--- src/rtl/motion_bbox.sv ---
// Motion bounding box over a binary mask video stream; 1-cycle video latency, no backpressure.
// Perimeter overlay of the latched box is compiled in only with MOTION_BBOX_OVERLAY_EN.
`timescale 1ns/1ps
module motion_bbox #(
  parameter int          X_W       = 12,
  parameter int          MIN_PIX   = 64,
  parameter logic [23:0] BOX_COLOR = 24'hFF0000
) (
  input  logic             pclk,
  input  logic             rst,
  input  logic [23:0]      s_pData,
  input  logic             s_pVDE,
  input  logic             s_pHSync,
  input  logic             s_pVSync,
  output logic [23:0]      m_pData,
  output logic             m_pVDE,
  output logic             m_pHSync,
  output logic             m_pVSync,
  output logic [X_W-1:0]   box_xmin,
  output logic [X_W-1:0]   box_xmax,
  output logic [X_W-1:0]   box_ymin,
  output logic [X_W-1:0]   box_ymax,
  output logic [2*X_W-1:0] pix_count,
  output logic             motion_det,
  output logic             box_valid,
  output logic             frame_done
);

  typedef enum logic [1:0] {S_SYNC, S_ACTIVE, S_LATCH} state_t;

  localparam logic [X_W-1:0]   C_XSAT    = '1;
  localparam logic [2*X_W-1:0] C_CSAT    = '1;
  localparam logic [2*X_W-1:0] C_MIN_CNT = (2*X_W)'(MIN_PIX);

  state_t             r_state, w_state_nxt;
  logic               r_vde_d, r_vs_d;
  logic [X_W-1:0]     r_x, r_y;
  logic [X_W-1:0]     r_run_xmin, r_run_xmax, r_run_ymin, r_run_ymax;
  logic [2*X_W-1:0]   r_run_cnt;
  logic [X_W-1:0]     r_box_xmin, r_box_xmax, r_box_ymin, r_box_ymax;
  logic [2*X_W-1:0]   r_pix_count;
  logic               r_motion_det, r_box_valid, r_frame_done;
  logic [23:0]        r_m_data;
  logic               r_m_vde, r_m_hs, r_m_vs;

  logic               w_set, w_vs_rise, w_vde_fall, w_latch, w_accum;
  logic [23:0]        w_pix_out;

  assign w_set      = s_pVDE && (s_pData != '0);
  assign w_vs_rise  = s_pVSync && !r_vs_d;
  assign w_vde_fall = !s_pVDE && r_vde_d;
  assign w_latch    = (r_state == S_LATCH);
  // The closing VSync edge cycle is still ACTIVE, so a coincident pixel lands in the old frame.
  assign w_accum    = (r_state == S_ACTIVE) && w_set;

  always_ff @(posedge pclk) begin
    if (rst) r_state <= S_SYNC;
    else     r_state <= w_state_nxt;
  end

  always_comb begin
    w_state_nxt = r_state;
    case (r_state)
      S_SYNC:   if (w_vs_rise) w_state_nxt = S_ACTIVE;
      S_ACTIVE: if (w_vs_rise) w_state_nxt = S_LATCH;
      S_LATCH:  w_state_nxt = S_ACTIVE;
      default:  w_state_nxt = S_SYNC;
    endcase
  end

  always_ff @(posedge pclk) begin
    if (rst || w_latch) begin
      r_x <= '0;
      r_y <= '0;
    end else begin
      if (s_pVDE) begin
        if (r_x != C_XSAT) r_x <= r_x + 1'b1;
      end else if (r_vde_d) begin
        r_x <= '0;
      end
      if (w_vs_rise)                          r_y <= '0;
      else if (w_vde_fall && r_y != C_XSAT)   r_y <= r_y + 1'b1;
    end
  end

  always_ff @(posedge pclk) begin
    if (rst || w_latch) begin
      r_run_xmin <= '1;
      r_run_xmax <= '0;
      r_run_ymin <= '1;
      r_run_ymax <= '0;
      r_run_cnt  <= '0;
    end else if (w_accum) begin
      if (r_x < r_run_xmin) r_run_xmin <= r_x;
      if (r_x > r_run_xmax) r_run_xmax <= r_x;
      if (r_y < r_run_ymin) r_run_ymin <= r_y;
      if (r_y > r_run_ymax) r_run_ymax <= r_y;
      if (r_run_cnt != C_CSAT) r_run_cnt <= r_run_cnt + 1'b1;
    end
  end

  // An empty frame reports a zero box rather than the all-ones min sentinels.
  always_ff @(posedge pclk) begin
    if (rst) begin
      r_box_xmin   <= '0;
      r_box_xmax   <= '0;
      r_box_ymin   <= '0;
      r_box_ymax   <= '0;
      r_pix_count  <= '0;
      r_motion_det <= 1'b0;
      r_box_valid  <= 1'b0;
      r_frame_done <= 1'b0;
    end else begin
      r_frame_done <= w_latch;
      if (w_latch) begin
        r_box_xmin   <= (r_run_cnt == '0) ? '0 : r_run_xmin;
        r_box_xmax   <= r_run_xmax;
        r_box_ymin   <= (r_run_cnt == '0) ? '0 : r_run_ymin;
        r_box_ymax   <= r_run_ymax;
        r_pix_count  <= r_run_cnt;
        r_motion_det <= (r_run_cnt >= C_MIN_CNT);
        r_box_valid  <= (r_run_cnt != '0);
      end
    end
  end

`ifdef MOTION_BBOX_OVERLAY_EN
  logic w_on_vedge, w_on_hedge;
  assign w_on_vedge = (r_x == r_box_xmin || r_x == r_box_xmax) &&
                      (r_y >= r_box_ymin) && (r_y <= r_box_ymax);
  assign w_on_hedge = (r_y == r_box_ymin || r_y == r_box_ymax) &&
                      (r_x >= r_box_xmin) && (r_x <= r_box_xmax);
  assign w_pix_out  = !s_pVDE ? 24'h0 :
                      (r_box_valid && (w_on_vedge || w_on_hedge)) ? BOX_COLOR : s_pData;
`else
  assign w_pix_out  = s_pVDE ? s_pData : 24'h0;
`endif

  always_ff @(posedge pclk) begin
    if (rst) begin
      r_vde_d  <= 1'b0;
      r_vs_d   <= 1'b0;
      r_m_data <= '0;
      r_m_vde  <= 1'b0;
      r_m_hs   <= 1'b0;
      r_m_vs   <= 1'b0;
    end else begin
      r_vde_d  <= s_pVDE;
      r_vs_d   <= s_pVSync;
      r_m_data <= w_pix_out;
      r_m_vde  <= s_pVDE;
      r_m_hs   <= s_pHSync;
      r_m_vs   <= s_pVSync;
    end
  end

  assign m_pData    = r_m_data;
  assign m_pVDE     = r_m_vde;
  assign m_pHSync   = r_m_hs;
  assign m_pVSync   = r_m_vs;
  assign box_xmin   = r_box_xmin;
  assign box_xmax   = r_box_xmax;
  assign box_ymin   = r_box_ymin;
  assign box_ymax   = r_box_ymax;
  assign pix_count  = r_pix_count;
  assign motion_det = r_motion_det;
  assign box_valid  = r_box_valid;
  assign frame_done = r_frame_done;

endmodule
--- config.mk ---
export PLATFORM = ihp-sg13g2
export DESIGN_NAME = motion_bbox
export DESIGN_NICKNAME = d
export VERILOG_FILES = /design/src/rtl/motion_bbox.sv
export SDC_FILE = /design/constraint.sdc
export NUM_CORES = 1
export LEC_CHECK = 0
export BUFFER_PORTS_ARGS = -buffer_cell sg13g2_buf_2
export CORE_ASPECT_RATIO = 0.8
export CORE_MARGIN = 17
export CORE_UTILIZATION = 49
export CTS_CLUSTER_DIAMETER = 40
export DETAILED_ROUTE_END_ITERATION = 8
export PLACE_DENSITY = 0.71
export SLEW_MARGIN = 10
export SYNTH_ARGS = -nofsm -noshare
export SYNTH_HDL_FRONTEND = slang
export SYNTH_SLANG_ARGS = --single-unit
export TNS_END_PERCENT = 30
--- constraint.sdc ---
create_clock -name pclk -period 1.8 [get_ports pclk]
set_input_delay 0.09 -clock pclk [delete_from_list [all_inputs] [get_ports pclk]]
set_output_delay 0.09 -clock pclk [all_outputs]
set_load 0.1 [all_outputs]
======== After elaboration in Yosys (flattened, before gate mapping) ========
Cells that the tools add are included.
operators by class
  equal/unequal tests ..................... 8
  $add $sub $neg .......................... 3
  reduce and logical (&&, ||, !) cells .... 22
  $lt $le $gt $ge ......................... 5
  mux-type cells .......................... 8
  bitwise operators ....................... 1
operators with widths
  kind                   number
  $mux 12                5
  $reduce_bool 24->1     2
  $add 12x1->12 const B  2
  $add 24x1->24 const B  1
  $ge 24x7->1 const B    1
  $gt 12x12->1           2
  $logic_not 24->1       1
  $lt 12x12->1           2
  $ne 12x12->1 const B   2
  $ne 24x24->1 const B   1
  $reduce_and 2->1       7
  $pmux 2 s3             1
  $logic_and 1x1->1      5
  $mux 2                 2
  $ne 2x2->1 const B     2
  $reduce_or 2->1        2
  $eq 2x1->1 const B     1
  $eq 2x2->1 const B     1
  $logic_not 1->1        2
  $logic_not 2->1        1
  $ne 2x1->1 const B     1
  $reduce_bool 2->1      1
  $logic_or 1x1->1       1
  $not 1->1              1
storage, ports and cells
  logic and storage cells ................. 67
  output and inout bits ................... 102
  register bits ........................... 200

======== Logic depth before layout (Yosys ltp) ========
Gate-level depths: netlist of run 1.
  word-level depth ........................ 4
  mapped depth ............................ 11
  depth with buffers taken out ............ 8

======== Worst setup path before layout of run 1 ========
Ideal clock, no wire load.
  path type ............................... register to register
  start ................................... register r_y[3]
  end ..................................... register r_y[6]
  arrival time ............................ 1.352 ns
  clock period less this slack ............ 1.475 ns
  data required time ...................... 1.676 ns
  cell stages (with the launch flop) ...... 12
  slack ................................... 0.325 ns
  buffers on the path ..................... 3
  path through ............................ dfrbpq_1 > buf_16 > and3_2 > and4_1 > buf_8 > and4_2 > nand3_1 > and3_1 > buf_8 > nand4_1 > xor2_1 > nor2_1
on the way
  cells in the longest elaborated chain, start to end .. 2
ends and longest elaborated chain
  item                                                                   RTL line  RTL
  start: declaration                                                     37        logic [X_W-1:0] r_x, r_y;
  start signal: assignment                                               82        else if (w_vde_fall && r_y != C_XSAT) r_y <= r_y + 1'b1;
  parallel branches: the longest is 2 deep, another holds $add 12x1->12  --
Parallel ways; which one is timed is not known.
A chain may end at the register's enable or synchronous reset.

======== Worst setup path after layout of run 1 ========
  start ................................... input port s_pData[15]
  end ..................................... register r_run_xmin[8]
on the way
  cells in the longest elaborated chain, start to end .. 4
ends and longest elaborated chain
  item                               RTL line  RTL
  start: declaration                 11        input logic [23:0] s_pData,
  $reduce_bool 24->1                 49        assign w_set = s_pVDE && (s_pData != '0);
  $logic_and 1x1->1                  49
  $logic_and 1x1->1                  54        assign w_accum = (r_state == S_ACTIVE) && w_set;
  $reduce_and 2->1 (no source line)  --
  end signal: assignment             94        if (r_x < r_run_xmin) r_run_xmin <= r_x;
  end: declaration                   38        logic [X_W-1:0] r_run_xmin, r_run_xmax, r_run_ymin, r_run_ymax;
Every way passes these cells.

==> results of run 1 <==
worst max-delay path by stage:
stage	startpoint	end	slack (ps)	cells past startpoint
global route	s_pData[17]	r_run_xmax[8]	1	13
detailed placement	s_pData[18]	r_run_xmin[2]	70	11
CTS	s_pData[18]	r_run_xmin[2]	90	12
floorplan	r_y[3]	r_y[6]	320	11
global placement	s_pData[18]	r_run_xmin[0]	50	11
finish	s_pData[15]	r_run_xmin[8]	140	12
routing by layer:
metal   track usage (%)  up-vias
Metal2             21.0     3282
Metal1                -     4081
Metal3             13.0      127
Metal5                0        -
Metal4            0.129        2
cell type report:
type / instances / area (um^2) / share of cell area [%]
clock inverters: 8 / 43.5 / 0.199
flip-flops and latches: 200 / 9800 / 44.8
clock buffers: 49 / 1500 / 6.88
multi-input cells: 597 / 6030 / 27.6
repair buffers: 252 / 2450 / 11.2
tie cells: 200 / 1450 / 6.64
inverters: 107 / 582 / 2.66
cell families after synthesis:
kind of cell / share of synthesized area, %
flops: 56.4
mux: 2.61
buf+inv: 8.78
simple gates: 18.9
compound gates: 9.35
other cells: 0.0418
xor+xnor: 3.85
state kept, by name, indices dropped and copies added, names as in the netlist, 2 cells and up:
| register | flops |
|---|---|
| box_xmax | 12 |
| box_xmin | 12 |
| box_ymax | 12 |
| box_ymin | 12 |
| m_pData | 24 |
| pix_count | 24 |
| r_run_cnt | 24 |
| r_run_xmax | 12 |
| r_run_xmin | 12 |
| r_run_ymax | 12 |
| r_run_ymin | 12 |
| r_state | 2 |
| r_x | 12 |
| r_y | 12 |
tightest hold or removal path: cells and delay by family:
family / cells / cell delay, ps
buffers and inverters: 2 / 440
and+or+nand+nor: 1 / 60
metrics by stage:
stage | power (mW) | cells | utilization [%]
final | 10.7 | 1413 | 62.7
after global routing | 11.0 | 1413 | 62.7
after CTS | 10.8 | 1413 | 62.7
after detailed placement | 6.77 | 1326 | 56.8
after global placement | 6.75 | 1326 | 56.8
after floorplan | 6.63 | 1185 | -
cells in the final DEF, fill, tap and decap left out, drive strengths merged, types with 9 or more instances in the layout:
cell type	instances
nand4	14
and4	9
nand2	48
nor2b	31
xor2	30
and2	49
a22oi	76
inv	115
dlygate4sd3	30
nand2b	52
nor4	22
tiehi	200
o21ai	49
nand3	36
dfrbpq	200
a21oi	25
nor2	76
mux2	25
xnor2	16
buf	271
nor3	14
timing repair:
item                                    4_1_cts  5_1_grt
hold endpoints to repair                     29        0
hold buffers                                 30        0
endpoints found under the setup margin        0        1
gates resized for setup                       0        1
power breakdown:
part           internal, mW  total (mW)  switching, mW
logic                 0.233       0.584          0.351
registers              6.12        6.18         0.0652
clock network          2.65        3.96           1.31
total                  9.00        10.7           1.73
==> run_results.csv, run 1 <==
group,metric,value,unit
worst_setup_path,crit_path_frequent_cell,"sg13g2_buf_2",
floorplan,initial_utilization,49.8,%
synthesis,synth_common_cells,"sg13g2_dfrbpq_1, sg13g2_inv_1, sg13g2_a22oi_1, sg13g2_nor2_1, sg13g2_nand2b_1",
floorplan,ioPinCount,131,
run_status,violations,"fanout limit",
sta,slew_margin_rel,84.3,%
routing,route.final.wire_length,31100,um
sta,timing.final.crit_period,1660,ps
finish,finalNetCount,1436,
floorplan,floorplan.tapcells,0,
worst_setup_path,critical_setup_path_kind,"input pin to flip-flop",
place,buffer_ports.inserted,130,
clocking,cts_tree,"done",
power_and_ir_drop,cellPowerDensity,491,nW/um^2
min_path,worstHoldStart,"s_pData[8]",
min_path,min_delay_worst_endpoint,"m_pData[8]",
sta,finalMaxSlewViolations,0,
worst_setup_path,regToRegStartpoint,"r_y[3]",
routing,antenna_violating_nets_post_route,0,
synthesis,synth_ff_type,"sg13g2_dfrbpq_1",
synthesis,yosys.area.top_type_share,56.4,%
sta,fin_crit_sh,92.2,%
synthesis,synth.yosys.warnings,1,
routing,detail_route.iter0.violations,336,
min_path,timing.hold.worst_path_depth,3,
place,pre_cts_slack,74.2,ps
worst_setup_path,worstPathArrival,1910,ps
routing,detailroute.via_count,7492,
floorplan,dieHeight,202,um
worst_setup_path,worst-endpoint-required,2050,ps
routing,topRoutingLayerUsed,"Metal5",
min_path,timing.hold.worst.class,"input pin to flip-flop",
synthesis,synthesis.instances,986,
worst_setup_path,delay_of_the_slowest_critical_path_stage,370,ps
sta,hold_violations,0,
clocking,cts_buffers,49,
global_route,globalRouteOverflowTotal,0,
synthesis,yosysTopAreaCell,"sg13g2_dfrbpq_1",
clocking,cts_max_path_buffers,3,
worst_setup_path,critical_path_buf_inv_count,5,
clocking,cts.sinks,200,
routing,first_pass_iters,4,
global_route,grt.total_usage,8.34,%
run_status,status,"complete, but fails checks",
worst_setup_path,regToRegEndpoint,"r_y[3]",
worst_setup_path,worst_path_dominant_cell_family,"buffers and inverters",
sta,fin_worst_hold_slack,257,ps
finish,n_fill_cell,1787,
global_route,grt_start_max_net_pins,17,
worst_setup_path,worst_path_max_delay_cell,"sg13g2_dlygate4sd3_1",
routing,vias_per_cell,5.30,
finish,finish.instance_area,21900,um^2
sta,fmaxAchievable,603,MHz
routing,wl_metal3,12900,um
sta,tightest_slew,394,ps
floorplan,core_area,34900,um^2
routing,wirelength_metal2,17300,um
synthesis,syn_area,17400,um^2
clocking,clock-root-buffer,"sg13g2_buf_8",
routing,metal4_routed_wl,921,um
power_and_ir_drop,ir_drop,10.9,mV
synthesis,post-synth-top-count-cell,"sg13g2_dfrbpq_1",
clocking,cts.htree.levels,5,
floorplan,die_area,49500,um^2
worst_setup_path,timing.critical_path.cells,"dlygate4sd3_1, buf_2, nor4_1, nand4_1, o21ai_1, buf_8, buf_2, nor3_1, or2_1, a21o_1, buf_1, mux2_1",
clocking,setup_repair_bufs_after_cts,0,
finish,layout-drive-gt1-share,14.1,%
global_route,grt_antenna_before_repair,0,
sta,final.setup.worst_slack,141,ps
sta,grt_setup_unrepaired,"false",
finish,n_antenna_cell,0,
global_route,grt_first_pass_wirelength,49600,um
synthesis,ys_ff_latch,200,
worst_setup_path,ff2ff_setup_slack,160,ps
sta,setup_tns,0,ps
synthesis,yosysUniqueCellTypes,35,
synthesis,synth.yosys.seq_area_share,56.4,%
power_and_ir_drop,total_leakage_power,945,nW
routing,detail_route.wl_per_cell,22.0,um
sta,worst_clock_skew,5.92,ps
floorplan,rows,44,
worst_setup_path,critical_path_peak_fanout,8,
synthesis,syn_avg_cell_area,17.6,um^2
floorplan,die_w,244,um
worst_setup_path,end_kind,"flip-flop",
global_route,via_count_of_the_first_global_routing_pass,7797,
synthesis,synth.top_cells.by_area,"sg13g2_dfrbpq_1, sg13g2_a22oi_1, sg13g2_inv_1",
worst_setup_path,worstSetupStartpointType,"input pin",
worst_setup_path,worst-r2r-cell-count,9,
routing,drt_drc_violations_left,0,
clocking,clkSlewWorstSetupHoldPaths,30,ps
place,placer_s_final_routability_congestion_estimate,0.508,
sta,number_of_max_fanout_violations_in_the_final_report,1,
place,detailedPlacementHpwl,23700,um
place,total_placed_instance_area,19800,um^2
sta,setup_violators_final,0,
finish,syn_to_final_growth,25.9,%
clocking,worstSkewPairLatency,370,ps
job,cap_violations,0,
Power figures use the tool's default switching activity.
==> inputs of run 2 (changes only) <==
Settings changed: PLACE_DENSITY 0.71 to 0.79.
==> run 2 against run 1 <==
Effect of this change:
- the flow still finishes with violations (fanout limit)
- clock skew fell by 1.0 ps
- critical path depth rose by 1
- total power rose by 0.17%
- wire length rose by 1.7%
- hold slack improved by 4.5 ps
- count of clock-buffer cells in the layout did not move
- first-iteration DRC count rose by 17%
- largest cell class unchanged
- highest routed layer is now Metal4
- design area fell by 0.32%
==> run_results.csv, run 2 (synthesis gave the netlist of run 1 again) <==
group,metric,value,unit
run_status,status,"complete, but fails checks",
run_status,violations,"fanout limit",
floorplan,floorplan.tapcells,0,
routing,route.final.wire_length,31700,um
worst_setup_path,worst_path_max_delay_cell,"sg13g2_dlygate4sd3_1",
global_route,grt_antenna_before_repair,0,
finish,multiInputGateArea,6090,um^2
clocking,cts.sinks,200,
job,cap_violations,0,
worst_setup_path,regToRegEndpoint,"r_y[3]",
worst_setup_path,critical_path_peak_fanout,8,
worst_setup_path,delay_of_the_slowest_critical_path_stage,380,ps
place,placer_s_final_routability_congestion_estimate,0.489,
power_and_ir_drop,total_leakage_power,946,nW
clocking,worstSkewPairLatency,370,ps
worst_setup_path,worstPathArrival,2010,ps
sta,finalMaxSlewViolations,0,
clocking,cts_max_path_buffers,3,
worst_setup_path,end_kind,"flip-flop",
floorplan,dieHeight,202,um
global_route,grt.total_usage,8.51,%
sta,fin_crit_sh,98.1,%
floorplan,die_w,244,um
worst_setup_path,worst-endpoint-required,2040,ps
sta,setup_tns,0,ps
clocking,cts_buffers,49,
sta,grt_setup_unrepaired,"true",
power_and_ir_drop,ir_drop,9.25,mV
finish,layout-drive-gt1-share,14.4,%
routing,vias_per_cell,5.30,
finish,post-route-util,62.5,%
power_and_ir_drop,cellPowerDensity,493,nW/um^2
place,total_placed_instance_area,19700,um^2
place,detailedPlacementHpwl,23700,um
routing,detail_route.wl_per_cell,22.6,um
floorplan,core_area,34900,um^2
sta,setup_violators_final,0,
worst_setup_path,timing.critical_path.cells,"dlygate4sd3_1, buf_2, nor4_2, nand4_1, o21ai_1, buf_8, buf_1, nor3_1, nor2_1, o21ai_1, buf_1, mux2_1, nand2_1",
floorplan,die_area,49500,um^2
sta,number_of_max_fanout_violations_in_the_final_report,1,
sta,slew_margin_rel,86.2,%
clocking,clock-root-buffer,"sg13g2_buf_8",
routing,antenna_violating_nets_post_route,0,
sta,worst_clock_skew,4.88,ps
worst_setup_path,critical_setup_path_kind,"input pin to flip-flop",
clocking,clkSlewWorstSetupHoldPaths,30,ps
routing,drt_drc_violations_left,0,
floorplan,rows,44,
finish,n_antenna_cell,0,
place,buffer_ports.inserted,130,
min_path,timing.hold.worst.class,"input pin to flip-flop",
global_route,via_count_of_the_first_global_routing_pass,7771,
min_path,worstHoldStart,"s_pData[0]",
sta,timing.final.crit_period,1770,ps
worst_setup_path,regToRegStartpoint,"r_y[3]",
routing,detailroute.via_count,7440,
worst_setup_path,worst-r2r-cell-count,9,
finish,finalNetCount,1428,
worst_setup_path,worstSetupStartpointType,"input pin",
min_path,timing.hold.worst_path_depth,3,
clocking,cts_tree,"done",
floorplan,initial_utilization,49.8,%
finish,syn_to_final_growth,25.5,%
sta,tightest_slew,347,ps
routing,detail_route.iter0.violations,393,
min_path,min_delay_worst_endpoint,"m_pData[0]",
global_route,grt_first_pass_wirelength,50600,um
finish,n_fill_cell,1778,
finish,register_area,9800,um^2
sta,fmaxAchievable,566,MHz
finish,finish.instance_area,21800,um^2
worst_setup_path,ff2ff_setup_slack,130,ps
global_route,globalRouteOverflowTotal,0,
floorplan,ioPinCount,131,
routing,first_pass_iters,4,
worst_setup_path,worstSetupStartpoint,"s_pData[1]",
finish,mostFrequentLayoutCells,"sg13g2_dfrbpq_1, sg13g2_tiehi, sg13g2_buf_2, sg13g2_inv_1",
clocking,cts.htree.levels,5,
sta,hold_violations,0,
global_route,grt_start_max_net_pins,17,
run 2: worst max path at each step:
stage          cells past startpoint            end  slack [ps]
2_1_floorplan                     11         r_y[6]         320
3_3_place_gp                      11  r_run_ymax[5]          90
3_5_place_dp                      11  r_run_ymax[9]          90
4_1_cts                           12  r_run_ymax[9]         110
5_1_grt                           14  r_run_ymin[8]         -20
6_report                          13  r_run_ymin[5]          30
run 2: power by group:
| part | internal (mW) | switching (mW) | total (mW) |
|---|---|---|---|
| sequential | 6.12 | 0.0637 | 6.18 |
| combinational | 0.223 | 0.354 | 0.578 |
| clock | 2.65 | 1.34 | 3.99 |
run 2: metrics by stage:
step	std cells	power [mW]	worst slack [ps]	hold WS, ps
3_3_place_gp	1318	6.74	86.3	246
3_5_place_dp	1318	6.75	88.5	250
4_1_cts	1405	10.8	113	229
2_1_floorplan	1185	6.63	325	177
6_report	1405	10.7	33.4	262
5_1_grt	1405	11.1	-22.2	228
run 2: cell type report:
type | count | area share, %
Sequential cell | 200 | 45.0
Multi-Input combinational cell | 597 | 27.9
Timing Repair Buffer | 244 | 10.7
Clock buffer | 49 | 6.90
Tie cell | 200 | 6.66
Inverter | 107 | 2.67
Clock inverter | 8 | 0.200
run 2: worst max-delay path, delay by kind of cell:
family | cells | cell delay [ps]
buffers and inverters | 5 | 880
multiplexers | 1 | 160
AND/OR/NAND/NOR | 5 | 600
AO/OA/AOI/OAI | 2 | 280
run 2: what timing repair did:
action / in CTS / in global routing
hold endpoints to repair: 30 / 0
endpoints found under the setup margin: 0 / 63
setup buffers: 0 / 0
resized for setup: 0 / 9
hold buffers: 30 / 0
run 2: per-layer routing:
metal / share of wire, % / vias up / routed length (um) / track usage, %
Metal1: - / 4064 / - / -
Metal2: 57 / 3249 / 18100 / 21.7
Metal3: 41 / 127 / 12900 / 13.1
Metal4: 2.1 / 0 / 673 / 0
Metal5: 0 / - / 0 / 0
==> inputs of run 3 (changes only) <==
Settings changed: ABC_AREA set to 1.
==> run 3 against run 2 <==
Effect of this change:
- the run still ends with fanout limit unresolved
- highest routed layer is now Metal5
- final cell count up 16%
- largest cell class unchanged
- register-to-register slack worse by 60 ps
- sequential cell count unchanged
- sequential power up 2%
- maximum frequency up 1.9%
- global-route usage up 0.96 points
==> run_results.csv, run 3 <==
group,metric,value,unit
sta,finalMaxSlewViolations,0,
finish,syn_to_final_growth,27.5,%
worst_setup_path,worstSetupStartpointType,"flip-flop",
min_path,timing.hold.worst.class,"input pin to flip-flop",
synthesis,yosys.area.top_type_share,55.5,%
sta,fin_worst_hold_slack,257,ps
worst_setup_path,ff2ff_setup_slack,70,ps
synthesis,synth_ff_type,"sg13g2_dfrbpq_1",
synthesis,synth_common_cells,"sg13g2_dfrbpq_1, sg13g2_inv_1, sg13g2_nand2_1",
worst_setup_path,critical_setup_path_kind,"flip-flop to flip-flop",
sta,worst_clock_skew,8.16,ps
routing,detail_route.iter0.violations,554,
routing,vias_per_cell,5.46,
synthesis,synth.top_cells.by_area,"sg13g2_dfrbpq_1, sg13g2_nand2_1, sg13g2_inv_1",
synthesis,post-synth-top-count-cell,"sg13g2_dfrbpq_1",
clocking,cts_max_path_buffers,3,
synthesis,syn_area,17600,um^2
global_route,grt_first_pass_wirelength,57000,um
run_status,violations,"fanout limit",
floorplan,die_w,246,um
clocking,clkSlewWorstSetupHoldPaths,30,ps
global_route,layer_with_the_highest_usage,"Metal2",
floorplan,core_area,35200,um^2
synthesis,synthesis.instances,1174,
sta,setup_tns,0,ps
run_status,status,"complete, but fails checks",
floorplan,ioPinCount,131,
place,placer_s_final_routability_congestion_estimate,0.496,
clocking,clock-root-buffer,"sg13g2_buf_8",
routing,detail_route.wl_per_cell,22.1,um
synthesis,ys_ff_latch,200,
synthesis,yosysUniqueCellTypes,28,
clocking,cts.sinks,200,
power_and_ir_drop,seq_power_share,55.6,%
worst_setup_path,worst-endpoint-required,2040,ps
finish,n_antenna_cell,0,
sta,grt_setup_unrepaired,"true",
global_route,globalRouteOverflowTotal,0,
power_and_ir_drop,ir_drop,14.6,mV
clocking,cts.htree.levels,5,
floorplan,rows,44,
sta,fin_crit_sh,96.4,%
finish,mostFrequentLayoutCells,"sg13g2_tiehi, sg13g2_dfrbpq_1, sg13g2_inv_1, sg13g2_nand2_1, sg13g2_buf_2",
global_route,grt_antenna_before_repair,0,
job,cap_violations,0,
sta,hold_violations,0,
global_route,groute.layer.metal2.usage,25.5,%
place,buffer_ports.inserted,130,
clocking,worstSkewPairLatency,380,ps
finish,final_common_cell,"sg13g2_tiehi",
global_route,gr-usage-metal3,13.4,%
worst_setup_path,end_kind,"flip-flop",
routing,drt_drc_violations_left,0,
power_and_ir_drop,cell_internal_pwr,9.25,mW
routing,antenna_violating_nets_post_route,0,
worst_setup_path,worstPathArrival,1970,ps
routing,route.final.wire_length,35900,um
power_and_ir_drop,power.share.switching,18.6,%
power_and_ir_drop,clock_network_fraction_of_design_power,35.4,%
floorplan,dieHeight,204,um
power_and_ir_drop,p_switching,2.12,mW
synthesis,syn_avg_cell_area,15.0,um^2
place,detailedPlacementHpwl,26300,um
routing,detailroute.via_count,8862,
global_route,global_routing_usage_on_metal4,0.446,%
finish,layout-drive-gt1-share,13.9,%
clocking,cts_buffers,49,
floorplan,floorplan.tapcells,0,
worst_setup_path,critical_path_peak_fanout,8,
sta,tightest_slew,388,ps
sta,fmaxAchievable,577,MHz
clocking,cts_tree,"done",
power_and_ir_drop,combinational_power_share,9.0,%
sta,number_of_max_fanout_violations_in_the_final_report,1,
synthesis,synth.yosys.seq_area_share,55.5,%
sta,timing.final.crit_period,1730,ps
finish,finalNetCount,1646,
routing,first_pass_iters,5,
sta,setup_violators_final,0,
floorplan,initial_utilization,50.1,%
floorplan,die_area,50200,um^2
global_route,via_count_of_the_first_global_routing_pass,8780,
synthesis,synth.yosys.warnings,1,
power_and_ir_drop,total_leakage_power,927,nW
global_route,grt_start_max_net_pins,17,
global_route,grt.total_usage,9.47,%
power_and_ir_drop,cellPowerDensity,505,nW/um^2
synthesis,yosysTopAreaCell,"sg13g2_dfrbpq_1",
sta,slew_margin_rel,84.5,%
[run 3: final cells by class]
class | instances | area, um^2
clock buffers | 49 | 1500
clock inverters | 8 | 43.5
tie cells | 200 | 1450
repair buffers | 272 | 2550
multi-input cells | 704 | 6110
flip-flops and latches | 200 | 9800
inverters | 190 | 1050
fillers | 1764 | 12700
[run 3: cells by family (layout without fill, tap and decap cells)]
logic type      after synthesis  in the layout  synth area share [%]
compound gates              202            202                  10.6
flops                       200            200                  55.5
xor+xnor                     11             11                 0.905
buf+inv                     269            519                  10.0
simple gates                491            491                  22.9
other cells                   1            200                0.0411
[run 3: through the flow]
stage / cell area, um^2 / utilization (%) / std cells / total power, mW / setup slack [ps]
floorplan: 19100 / - / 1373 / 7.07 / 255
global placement: 20200 / 57.5 / 1516 / 7.27 / 78.6
detailed placement: 20200 / 57.5 / 1516 / 7.30 / 4.11
CTS: 22300 / 63.3 / 1604 / 11.3 / 22.7
global route: 22500 / 63.9 / 1623 / 11.7 / -57.8
finish: 22500 / 63.9 / 1623 / 11.4 / 65.6
[run 3: path summary, 6_finish.rpt]
check / from / to / cells after the start
max: r_run_cnt[1] / r_run_cnt[2] / 13
min: s_pData[6] / m_pData[6] / 4
max reg2reg: r_run_cnt[1] / r_run_cnt[2] / 13
min reg2reg: box_ymin[5] / box_ymin[5] / 2
[run 3: power by group through the flow]
stage / registers, mW / logic [mW] / clock network [mW]
after floorplan: 6.47 / 0.597 / 0
after global routing: 6.33 / 1.14 / 4.24
after CTS: 6.32 / 0.979 / 4.05
after detailed placement: 6.37 / 0.931 / 0
final: 6.32 / 1.03 / 4.02
after global placement: 6.36 / 0.904 / 0
[run 3: worst max-delay path, stage by stage, from the launching register on]
cell and delay (ps):
sg13g2_dfrbpq_1 210, sg13g2_nand2_2 80, sg13g2_nor3_2 90, sg13g2_nand4_1 120, sg13g2_buf_2 120, sg13g2_nor3_2 100
sg13g2_nand4_1 170, sg13g2_nor3_2 170, sg13g2_nand3_1 110, sg13g2_buf_4 110, sg13g2_nand2_2 80, sg13g2_buf_8 110
sg13g2_nand2_1 50, sg13g2_a21oi_1 70
[run 3: routing by layer]
metal	routed length [um]	up-vias
Metal2	20100	3945
Metal1	-	4586
Metal4	1830	4
Metal5	10	-
Metal3	14000	327
[run 3: repair_timing]
item,in CTS,in global routing
endpoints found under the setup margin,2,61
pin swaps,1,9
gates resized for setup,0,20
cloned,0,0
setup buffers,1,19
hold buffers,30,0
endpoints found under the hold margin,33,0
